===== src/rtl/osu_skid_pkg.sv =====
// Shared types and constants for the osu_skid_buffer pipeline stage.
package osu_skid_pkg;

  localparam int unsigned DEFAULT_WIDTH = 8;
  localparam int unsigned STALL_W       = 16;

  typedef enum logic [1:0] {
    EMPTY = 2'd0,
    BUSY  = 2'd1,
    FULL  = 2'd2
  } skid_state_e;

endpackage


===== src/rtl/osu_skid_reg.sv =====
// WIDTH-bit data register with load enable and synchronous reset to zero.
module osu_skid_reg #(
  parameter int unsigned WIDTH = 8
) (
  input  logic             clk,
  input  logic             rst,
  input  logic             load,
  input  logic [WIDTH-1:0] d,
  output logic [WIDTH-1:0] q
);

  always_ff @(posedge clk) begin
    if (rst) begin
      q <= '0;
    end else if (load) begin
      q <= d;
    end
  end

endmodule


===== src/rtl/osu_skid_buffer.sv =====
// Registered ready/valid stage with a 2-entry (main + skid) buffer.
// Optional stall counter output enabled by defining OSU_SKID_STATS_EN.
module osu_skid_buffer
  import osu_skid_pkg::*;
#(
  parameter int unsigned WIDTH = DEFAULT_WIDTH
) (
  input  logic               CLK,
  input  logic               RST,
  input  logic               A_VALID,
  output logic               A_READY,
  input  logic [WIDTH-1:0]   A,
  output logic               Y_VALID,
  input  logic               Y_READY,
  output logic [WIDTH-1:0]   Y
`ifdef OSU_SKID_STATS_EN
  ,
  output logic [STALL_W-1:0] STALL_CNT
`endif
);

  skid_state_e      state;
  logic             in_fire;
  logic             out_fire;
  logic             main_load;
  logic             skid_load;
  logic [WIDTH-1:0] main_d;
  logic [WIDTH-1:0] skid_q;

  assign in_fire  = A_VALID & A_READY;
  assign out_fire = Y_VALID & Y_READY;

  // Data-path load enables; the main register refills from skid when draining FULL.
  always_comb begin
    main_load = 1'b0;
    skid_load = 1'b0;
    main_d    = A;
    case (state)
      EMPTY: main_load = in_fire;
      BUSY: begin
        main_load = in_fire & out_fire;
        skid_load = in_fire & ~out_fire;
      end
      FULL: begin
        main_load = out_fire;
        main_d    = skid_q;
      end
      default: ;
    endcase
  end

  osu_skid_reg #(.WIDTH(WIDTH)) u_main (
    .clk  (CLK),
    .rst  (RST),
    .load (main_load),
    .d    (main_d),
    .q    (Y)
  );

  osu_skid_reg #(.WIDTH(WIDTH)) u_skid (
    .clk  (CLK),
    .rst  (RST),
    .load (skid_load),
    .d    (A),
    .q    (skid_q)
  );

  // Control FSM; A_READY only falls once the skid entry is occupied.
  always_ff @(posedge CLK) begin
    if (RST) begin
      state   <= EMPTY;
      A_READY <= 1'b0;
      Y_VALID <= 1'b0;
    end else begin
      case (state)
        EMPTY: begin
          A_READY <= 1'b1;
          if (in_fire) begin
            state   <= BUSY;
            Y_VALID <= 1'b1;
          end
        end
        BUSY: begin
          if (in_fire && !out_fire) begin
            state   <= FULL;
            A_READY <= 1'b0;
          end else if (!in_fire && out_fire) begin
            state   <= EMPTY;
            Y_VALID <= 1'b0;
          end
        end
        FULL: begin
          if (out_fire) begin
            state   <= BUSY;
            A_READY <= 1'b1;
          end
        end
        default: begin
          state   <= EMPTY;
          A_READY <= 1'b1;
          Y_VALID <= 1'b0;
        end
      endcase
    end
  end

`ifdef OSU_SKID_STATS_EN
  // Saturating count of edges where downstream withholds ready.
  always_ff @(posedge CLK) begin
    if (RST) begin
      STALL_CNT <= '0;
    end else if (Y_VALID && !Y_READY && (STALL_CNT != {STALL_W{1'b1}})) begin
      STALL_CNT <= STALL_CNT + STALL_W'(1);
    end
  end
`endif

endmodule


===== config.mk =====
export PLATFORM = asap7
export DESIGN_NAME = osu_skid_buffer
export DESIGN_NICKNAME = d
export VERILOG_FILES = /design/src/rtl/osu_skid_pkg.sv /design/src/rtl/osu_skid_reg.sv /design/src/rtl/osu_skid_buffer.sv
export SDC_FILE = /design/constraint.sdc
export NUM_CORES = 1
export LEC_CHECK = 0
export BUFFER_PORTS_ARGS = -buffer_cell BUFx3_ASAP7_75t_R
export CAP_MARGIN = 5
export CORE_AREA = 2 2 7.6 7.8
export CORNER = TC
export DETAILED_ROUTE_END_ITERATION = 6
export DIE_AREA = 0 0 9.6 9.8
export GPL_ROUTABILITY_DRIVEN = 0
export PLACE_DENSITY_LB_ADDON = 0.3
export SETUP_SLACK_MARGIN = 10.0
export SLEW_MARGIN = 20
export SYNTH_ARGS = -nofsm -noshare
export SYNTH_HDL_FRONTEND = slang
export SYNTH_HIERARCHICAL = 1
export SYNTH_MINIMUM_KEEP_SIZE = 0
export SYNTH_SLANG_ARGS = --single-unit

===== constraint.sdc =====
# times in ps, capacitances in fF
create_clock -name CLK -period 275 [get_ports CLK]
set_input_delay 55 -clock CLK [delete_from_list [all_inputs] [get_ports CLK]]
set_output_delay 55 -clock CLK [all_outputs]
set_load 1 [all_outputs]

==> results of run 1 <==
[layout make-up]
class                           instances  share of cell area [%]
Sequential cell                        20                    29.6
Timing Repair Buffer                   32                    14.2
Inverter                               22                    5.32
Clock buffer                            3                    1.11
Multi-Input combinational cell         86                    43.9
Tap cell                               40                    5.91
[state kept, by name (all words and copies together), names as in the netlist]
name      cells
u_main/q      8
u_skid/q      8
state         2
A_READY       1
Y_VALID       1
[Yosys cell counts, drive strengths merged]
master / count
AO221: 1
AOI21: 16
DFFHQN: 20
AND4: 1
OR4: 1
AO21: 9
OA21: 3
OR2: 17
BUF: 6
NAND2: 19
AND2: 3
OR3: 1
OAI21: 1
INV: 22
AO32: 1
AND3: 11
OA211: 2
[kinds of logic (layout without fill, tap and decap cells)]
| kind of cell | count (synthesis) | in the layout | share of synthesized area, % |
|---|---|---|---|
| flip-flops | 20 | 20 | 35.8 |
| AND/OR/NAND/NOR | 53 | 53 | 31.1 |
| AO/OA/AOI/OAI | 33 | 33 | 21.9 |
| buffers and inverters | 28 | 57 | 11.2 |
[stage by stage]
step | util (%) | hold WS [ps] | worst slack (ps)
floorplan | - | 62.2 | 16.4
global placement | 65.0 | 67.1 | 7.21
detailed placement | 65.0 | 67.6 | 0.756
CTS | 65.7 | 25.4 | 14.1
global route | 66.3 | 24.5 | 11.1
finish | 66.3 | 25.3 | 20.8
[worst max path at each step]
stage,endpoint,slack [ps]
finish,u_main/q[2],21
floorplan,u_main/q[4],16
CTS,u_main/q[2],14
global placement,u_main/q[3],7
detailed placement,u_main/q[1],0.8
global route,u_main/q[2],11
[where the power goes]
part	switching [W]	internal, W
combinational	0.0000231	0.0000251
sequential	0.00000257	0.0000926
clock	0.0000258	0.0000114
[worst reg2reg max path: stages, from the launching register on]
cell and delay (ps):
DFFHQNx1 65, BUFx3 25, INVx4 7, AND2x2 20
OR2x2 22, AO32x2 50, OR2x4 40, AOI21x1 12
[layer usage]
metal  vias to the layer above  wire length, µm
M1                         487                -
M2                         577              119
M3                          55              126
M4                          18               22
M5                           0               16
M6                           0                0
M7                           -                0
[repair_timing]
action                     4_1_cts  5_1_grt
pin swaps                        0        1
cloned                           0        0
hold endpoints to repair         0        0
hold buffers                     0        0
setup buffers                    0        2
resized for setup                1        0
setup endpoints to repair        7        6
==> results.toml, run 1 <==
[routing]
drt_iter0_markers = 42
via_count = 1137
firstDrtPassIters = 2
avgRoutedWirePerCell_um = 1.40
route.detailed.drc = 0
totalWireLength_um = 284
via_per_inst = 5.60
antenna_left = 0

[timing]
period_minus_slack_ps = 254
tightest_slew_ps = 73.0
setup_tns_ps = 0
clock_skew_ps = 3.56
max_slew_margin_pct = 77.2
grt_setup_unrepaired = "false"
finalHoldViolCount = 0
fin_crit_sh_pct = 92.4
finalSetupViolCount = 0
drv_slew = 0
fmax_mhz = 3930

[global_routing]
grt_pass1_vias = 1077
grt_start_max_net_pins = 18
grt-busiest-layer = "M2"
grt_util_m2_pct = 9.11
gr-usage-m4_pct = 1.41
grt.total_usage_pct = 3.85
gr-total-overflow = 0
use_m3_pct = 6.68
grt_pass1_wl_um = 480

[clock_tree]
cts_tree = "built"
cts_made_buffers = 3
worstSkewPairLatency_ps = 46
htreeDepth = 1
clkTransAtPathRegs_ps = 34
cts_num_sinks = 20
clock-root-buffer = "BUFx2"
clockBufferDepth = 2

[pwr]
powerDensity_nw_per_um2 = 9160
leakagePower_nw = 19.9
vdd_ir_drop_max_uv = 5140
p_total_w = 0.000181

[layout]
antenna-diode-count = 0
seq_area_um2 = 5.83
fillCellCount = 146
layout_common_cells = "BUFx3 (32), DFFHQNx1 (20), INVx1 (19)"
layout-drive-gt1-share_pct = 39.9
fin_cells = 203
final_common_cell = "BUFx3"
area_growth_pct = 21.0
nets = 177
postLayoutCellArea_um2 = 19.7
multi_input_area_um2 = 8.66

[worst_setup_path]
critPathTopFamily = "simple AND/OR/NAND/NOR gates"
cp_max_fo = 12
cp_slowest_stage_delay_ps = 65
reg2reg_from = "state[1]"
r2r_cells = 7
r2r_slack_ps = 21
r2r_end = "u_main/q[2]"
worst-path-buf-inv = 2
path_depth = 7
critical_path.startpoint = "state[1]"
cp-start-kind = "register"
path_cells = "BUFx3, INVx4, AND2x2, OR2x2, AO32x2, OR2x4, AOI21x1"
worst-setup-path-type = "register to register"
crit_path_end_kind = "register"
crit_required_ps = 307
cp_data_arrival_time_ps = 286
crit_slowest_cell = "DFFHQNx1"

[min_path]
hp-class = "primary input to register"
holdPathEnd = "u_skid/q[1]"
hold_depth = 3
hold_start = "A[1]"

[synth]
syn_area_per_cell_um2 = 0.122
synth.cell_area_um2 = 16.3
yosys.area.top_type = "DFFHQNx1"
syn_inst = 134
netlist-cell-type-count = 24
seq_area_frac_synth_pct = 35.8
ys_warn_count = 34
synth_top_area_share_pct = 35.8
synth.net_count = 146
synth_seq_cells = 20
yosys-top-cells-area = "DFFHQNx1 (36%), AOI21x1 (11%), NAND2x1 (9.7%), OR2x4 (8.6%), AND3x1 (5.9%)"

[die]
dieHeight_um = 9.80
ios = 22
fp-row-count = 20
start_util_pct = 54.8
die_w_um = 9.60
core_area_um2 = 29.7
fp.dieArea_um2 = 94.1

[placement]
dp_hpwl_um = 226
place_inst = 198
numPortBuffers = 21
dpl_cell_area_um2 = 19.3

[flow_run]
max_cap_viol_count = 0

[run_status]
status = "completed"
(Power assumes the default switching activity.)
==> inputs of run 2 (changes only) <==
--- a/config.mk
+++ b/config.mk
@@ -5,12 +5,13 @@
 export SDC_FILE = /design/constraint.sdc
 export NUM_CORES = 1
 export LEC_CHECK = 0
+export ABC_AREA = 1
 export BUFFER_PORTS_ARGS = -buffer_cell BUFx3_ASAP7_75t_R
 export CAP_MARGIN = 5
-export CORE_AREA = 2 2 7.6 7.8
+export CORE_AREA = 1.5 1.5 7.4 7.6
 export CORNER = TC
 export DETAILED_ROUTE_END_ITERATION = 6
-export DIE_AREA = 0 0 9.6 9.8
+export DIE_AREA = 0 0 8.9 9.1
 export GPL_ROUTABILITY_DRIVEN = 0
 export PLACE_DENSITY_LB_ADDON = 0.3
 export SETUP_SLACK_MARGIN = 10.0
==> run 2 against run 1 <==
- setup slack improved by 15 ps
- area after synthesis rose by 17%
- critical path depth increased by 1
- fmax grew 6.1%
- register-to-register slack improved by 15 ps
- clock power rose by 21%
- die area down 14%
- combinational power is 17% higher
- utilization is 0.81 points lower
- worst hold slack lost 3.6 ps
- critical endpoint unchanged
==> results.toml, run 2 <==
[routing]
firstDrtPassIters = 2
drt_iter0_markers = 25
via_count = 1135
totalWireLength_um = 283
route.detailed.drc = 0
antenna_left = 0
avgRoutedWirePerCell_um = 1.32
via_per_inst = 5.30

[layout]
largestRegisters = "u_main/q: 8 flops, u_skid/q: 8 flops, state: 2 flops"
antenna-diode-count = 0
final_common_cell = "NOR2x2"
final_util_pct = 65.5
layout-drive-gt1-share_pct = 45.3
area_growth_pct = 19.6
nets = 183
layout_common_cells = "NOR2x2 (33), BUFx3 (28), DFFHQNx1 (20), INVx1 (20), OAI21x1 (19)"

[synth]
seq_area_frac_synth_pct = 30.5
synthArstFlopShare_pct = 0
ys_warn_count = 34
synth_commonest_cells = "NOR2x2 (33), DFFHQNx1 (20), INVx1 (20)"
synth_seq_cells = 20
yosysMostFrequentCell = "NOR2x2"
synth.cell_area_um2 = 19.1
synth_top_area_share_pct = 30.5
yosys.area.top_type = "DFFHQNx1"
synth_flop_cell = "DFFHQNx1"
syn_area_per_cell_um2 = 0.138
syn_inst = 139
synth.net_count = 151
netlist-cell-type-count = 18
yosys-top-cells-area = "DFFHQNx1 (30%), NOR2x2 (25%), OAI21x1 (12%), AOI21x1 (4.9%), CKINVDCx16 (4.6%)"

[timing]
whs_ps = 21.7
period_minus_slack_ps = 239
finalHoldViolCount = 0
fin_crit_sh_pct = 87.1
clock_skew_ps = 3.70
setup_tns_ps = 0
fmax_mhz = 4180
finalSetupViolCount = 0
drv_slew = 0
tightest_slew_ps = 57.5
max_slew_margin_pct = 82.0
grt_setup_unrepaired = "false"

[global_routing]
grt_pass1_wl_um = 491
grt_pass1_vias = 1194
gr-total-overflow = 0
grt.total_usage_pct = 4.81
grt_start_max_net_pins = 12

[clock_tree]
cts_tree = "built"
cts_setup_buffers = 0
cts.hold.buffers_added = 0
clock-root-buffer = "BUFx2"
post_cts_resized = 0
cts_num_sinks = 20
clockBufferDepth = 2
clkTransAtPathRegs_ps = 34
cts_made_buffers = 3
worstSkewPairLatency_ps = 47
htreeDepth = 1

[worst_setup_path]
worst-setup-path-type = "register to register"
cp_data_arrival_time_ps = 276
crit_required_ps = 311
reg2reg_from = "Y_VALID"
r2r_slack_ps = 36
crit_path_end_kind = "register"
critical_path.startpoint = "Y_VALID"
cp_max_fo = 8
cp-start-kind = "register"

[pwr]
vdd_ir_drop_max_uv = 5980
powerDensity_nw_per_um2 = 8620
leakagePower_nw = 21.8
p_total_w = 0.000197

[placement]
dp_hpwl_um = 247
numPortBuffers = 21

[die]
dieHeight_um = 9.10
die_w_um = 8.90
start_util_pct = 54.8
fp.dieArea_um2 = 81.0
ios = 22
fp-row-count = 22
core_area_um2 = 35.0

[flow_run]
max_cap_viol_count = 0

[min_path]
hold_start = "RST"
hp-class = "primary input to register"

[run_status]
status = "completed"
## run 2: routing by layer
metal  global-route usage, %  routed length (µm)
M2                      9.13                 102
M6                         0                   0
M3                      10.3                 147
M7                         0                   0
M5                      2.27                  14
M4                      1.68                  19
## run 2: logic make-up after synthesis
family / after synthesis / share of synthesized area [%]
buffers and inverters: 31 / 14.5
DFF: 20 / 30.5
and+or+nand+nor: 52 / 34.1
AOI/OAI and AO/OA: 36 / 20.9
## run 2: path summary, 6_finish.rpt
kind	endpoint	cells past startpoint
min	state[0]	2
min reg2reg	u_main/q[0]	3
max	u_main/q[2]	8
max reg2reg	u_main/q[2]	8
## run 2: final cells by class
cell class / count / area (µm²)
repair buffers: 30 / 2.74
flip-flops and latches: 20 / 5.83
inverters: 28 / 2.19
clock buffers: 4 / 0.335
well taps: 44 / 1.28
multi-input cells: 88 / 10.5
fillers: 205 / 12.1
## run 2: critical path: stages (launching register included)
cell	delay, ps
DFFHQNx1	65
INVx2	16
NAND2x1	24
NOR2x1	23
OA22x2	35
BUFx6f	26
CKINVDCx16	13
NOR2x2	12
NOR2x2	11
## run 2: power by group
| part | leakage (nW) | internal, W | switching, W |
|---|---|---|---|
| Combinational | 17.0 | 0.0000225 | 0.0000340 |
| Sequential | 4.45 | 0.0000934 | 0.00000267 |
| Clock | 0.341 | 0.0000179 | 0.0000269 |
| Total | 21.8 | 0.000134 | 0.0000636 |
## run 2: through the flow
step | setup slack [ps] | instance area (µm²) | instances
after floorplan | 27.9 | 19.1 | 139
after global placement | 19.6 | 22.2 | 207
after detailed placement | 16.4 | 22.2 | 207
after CTS | 15.7 | 22.6 | 211
after global routing | 23.4 | 22.9 | 214
final | 35.5 | 22.9 | 214
==> inputs of run 3 (changes only) <==
--- a/config.mk
+++ b/config.mk
@@ -6,7 +6,7 @@
 export NUM_CORES = 1
 export LEC_CHECK = 0
 export ABC_AREA = 1
-export BUFFER_PORTS_ARGS = -buffer_cell BUFx3_ASAP7_75t_R
+export BUFFER_PORTS_ARGS = -buffer_cell BUFx2_ASAP7_75t_R
 export CAP_MARGIN = 5
 export CORE_AREA = 1.5 1.5 7.4 7.6
 export CORNER = TC
@@ -14,6 +14,7 @@
 export DIE_AREA = 0 0 8.9 9.1
 export GPL_ROUTABILITY_DRIVEN = 0
 export PLACE_DENSITY_LB_ADDON = 0.3
+export REMOVE_ABC_BUFFERS = 1
 export SETUP_SLACK_MARGIN = 10.0
 export SLEW_MARGIN = 20
 export SYNTH_ARGS = -nofsm -noshare
==> run 3 against run 2 <==
- total power is 2.1% lower
- worst hold slack better by 5.8 ps
- critical endpoint is now u_skid/q[3]
- sequential power is essentially flat
- cell count is 1.9% lower
- critical path depth did not move
- highest routed layer unchanged
- die area unchanged
- sequential share of layout area grew 0.80 points
- clock power is essentially flat
- combinational power is 7.8% lower
- flip-flop and latch count unchanged
- final area fell by 2.8%
- wire length fell by 2.8%
==> results.toml, run 3 (synthesized netlist as in run 2, its figures left out) <==
[timing]
tightest_slew_ps = 50.4
fin_crit_sh_pct = 91.6
drv_slew = 0
whs_ps = 27.5
fmax_mhz = 3970
clock_skew_ps = 3.23
period_minus_slack_ps = 252
max_slew_margin_pct = 84.2
finalWorstSetupSlack_ps = 23.1
grt_setup_unrepaired = "false"
finalSetupViolCount = 0
finalHoldViolCount = 0

[clock_tree]
htreeDepth = 1
worstSkewPairLatency_ps = 47
cts_made_buffers = 3
cts_num_sinks = 20
cts_tree = "built"
clkTransAtPathRegs_ps = 36
cts.hold.buffers_added = 0
clock-root-buffer = "BUFx2"
clockBufferDepth = 2

[min_path]
hold_depth = 3
hp-class = "primary input to register"
hold_start = "A[6]"
holdPathEnd = "u_skid/q[6]"

[worst_setup_path]
path_cells = "INVx1, NAND2x1, OR3x1, INVx1, BUFx6f, CKINVDCx16, NOR2x2, NOR2x2"
crit_path_end_kind = "register"
crit_slowest_cell = "DFFHQNx1"
reg2reg_from = "state[0]"
crit_required_ps = 311
r2r_cells = 8
cp_max_fo = 9
critical_path.startpoint = "state[0]"
worst-setup-path-type = "register to register"
r2r_end = "u_skid/q[3]"
cp-start-kind = "register"
cp_data_arrival_time_ps = 288
r2r_slack_ps = 23
cp_slowest_stage_delay_ps = 72

[layout]
antenna-diode-count = 0
largestRegisters = "u_main/q: 8 flops, u_skid/q: 8 flops, state: 2 flops"
final_common_cell = "NOR2x2"
layout_common_cells = "NOR2x2 (33), BUFx2 (24), INVx1 (20)"
nets = 179
area_growth_pct = 16.3
layout-drive-gt1-share_pct = 44.6

[routing]
drt_iter0_markers = 15
antenna_left = 0
route.detailed.drc = 0
totalWireLength_um = 275
firstDrtPassIters = 4
via_count = 1099
avgRoutedWirePerCell_um = 1.31
via_per_inst = 5.23

[global_routing]
grt_util_m2_pct = 8.76
gr-total-overflow = 0
grt-busiest-layer = "M3"
use_m3_pct = 9.14
grt.total_usage_pct = 4.44
gr-usage-m4_pct = 2.04
grt_pass1_vias = 1125
grt_start_max_net_pins = 12
grt_pass1_wl_um = 458

[die]
fp-row-count = 22
dieHeight_um = 9.10
die_w_um = 8.90
fp.dieArea_um2 = 81.0
start_util_pct = 54.8
core_area_um2 = 35.0
ios = 22

[placement]
dp_hpwl_um = 234
numPortBuffers = 21
dp_slack_ps = 17.4

[run_status]
status = "completed"

[pwr]
powerDensity_nw_per_um2 = 8680
leakagePower_nw = 20.3
vdd_ir_drop_max_uv = 6240

[flow_run]
max_cap_viol_count = 0
run 3: cell count changes in the layout (fill, tap and decap cells not counted):
cell,previous run,this run
BUFx2,3,24
BUFx3,28,3
DFFHQNx1,20,19
DFFHQNx2,0,1
run 3: repair_timing:
item	in CTS	in global routing
resized for setup	0	1
setup buffers	0	1
setup endpoints to repair	0	8
endpoints found under the hold margin	0	0
run 3: layout make-up:
| type | count | area, µm² |
|---|---|---|
| well taps | 44 | 1.28 |
| repair buffers | 26 | 2.08 |
| clock buffers | 4 | 0.335 |
| flip-flops and latches | 20 | 5.85 |
| fillers | 195 | 12.7 |
| inverters | 28 | 2.19 |
| multi-input cells | 88 | 10.5 |
run 3: worst max path at each step:
stage                  endpoint  cells after the start
floorplan           u_skid/q[0]                      6
global placement    u_main/q[2]                      7
detailed placement  u_main/q[6]                      7
CTS                 u_main/q[6]                      7
global route        u_skid/q[3]                      8
finish              u_skid/q[3]                      8
run 3: layer usage:
metal / routed length, µm / vias up
M2: 106 / 570
M3: 139 / 29
M5: 10 / 0
M4: 17 / 15
M1: - / 485
M7: 0 / -
M6: 0 / 0
run 3: worst max-delay path: cells and delay by family (launching register included):
family | cells | cell delay [ps]
flip-flops | 1 | 72
buffers and inverters | 4 | 79
AND/OR/NAND/NOR | 4 | 83
run 3: metrics by stage:
step | std cells | TNS [ps] | utilization, % | power [W] | instance area [µm²]
floorplan | 136 | -421 | - | 0.000138 | 18.5
global placement | 205 | 0 | 62.3 | 0.000151 | 21.8
detailed placement | 205 | 0 | 62.3 | 0.000152 | 21.8
CTS | 209 | 0 | 63.2 | 0.000194 | 22.1
global route | 210 | 0 | 63.7 | 0.000199 | 22.3
finish | 210 | 0 | 63.7 | 0.000193 | 22.3
run 3: where the power goes:
| part | leakage [nW] | internal [W] | switching (W) |
|---|---|---|---|
| logic | 15.5 | 0.0000187 | 0.0000334 |
| clock network | 0.341 | 0.0000179 | 0.0000273 |
| registers | 4.50 | 0.0000934 | 0.00000261 |
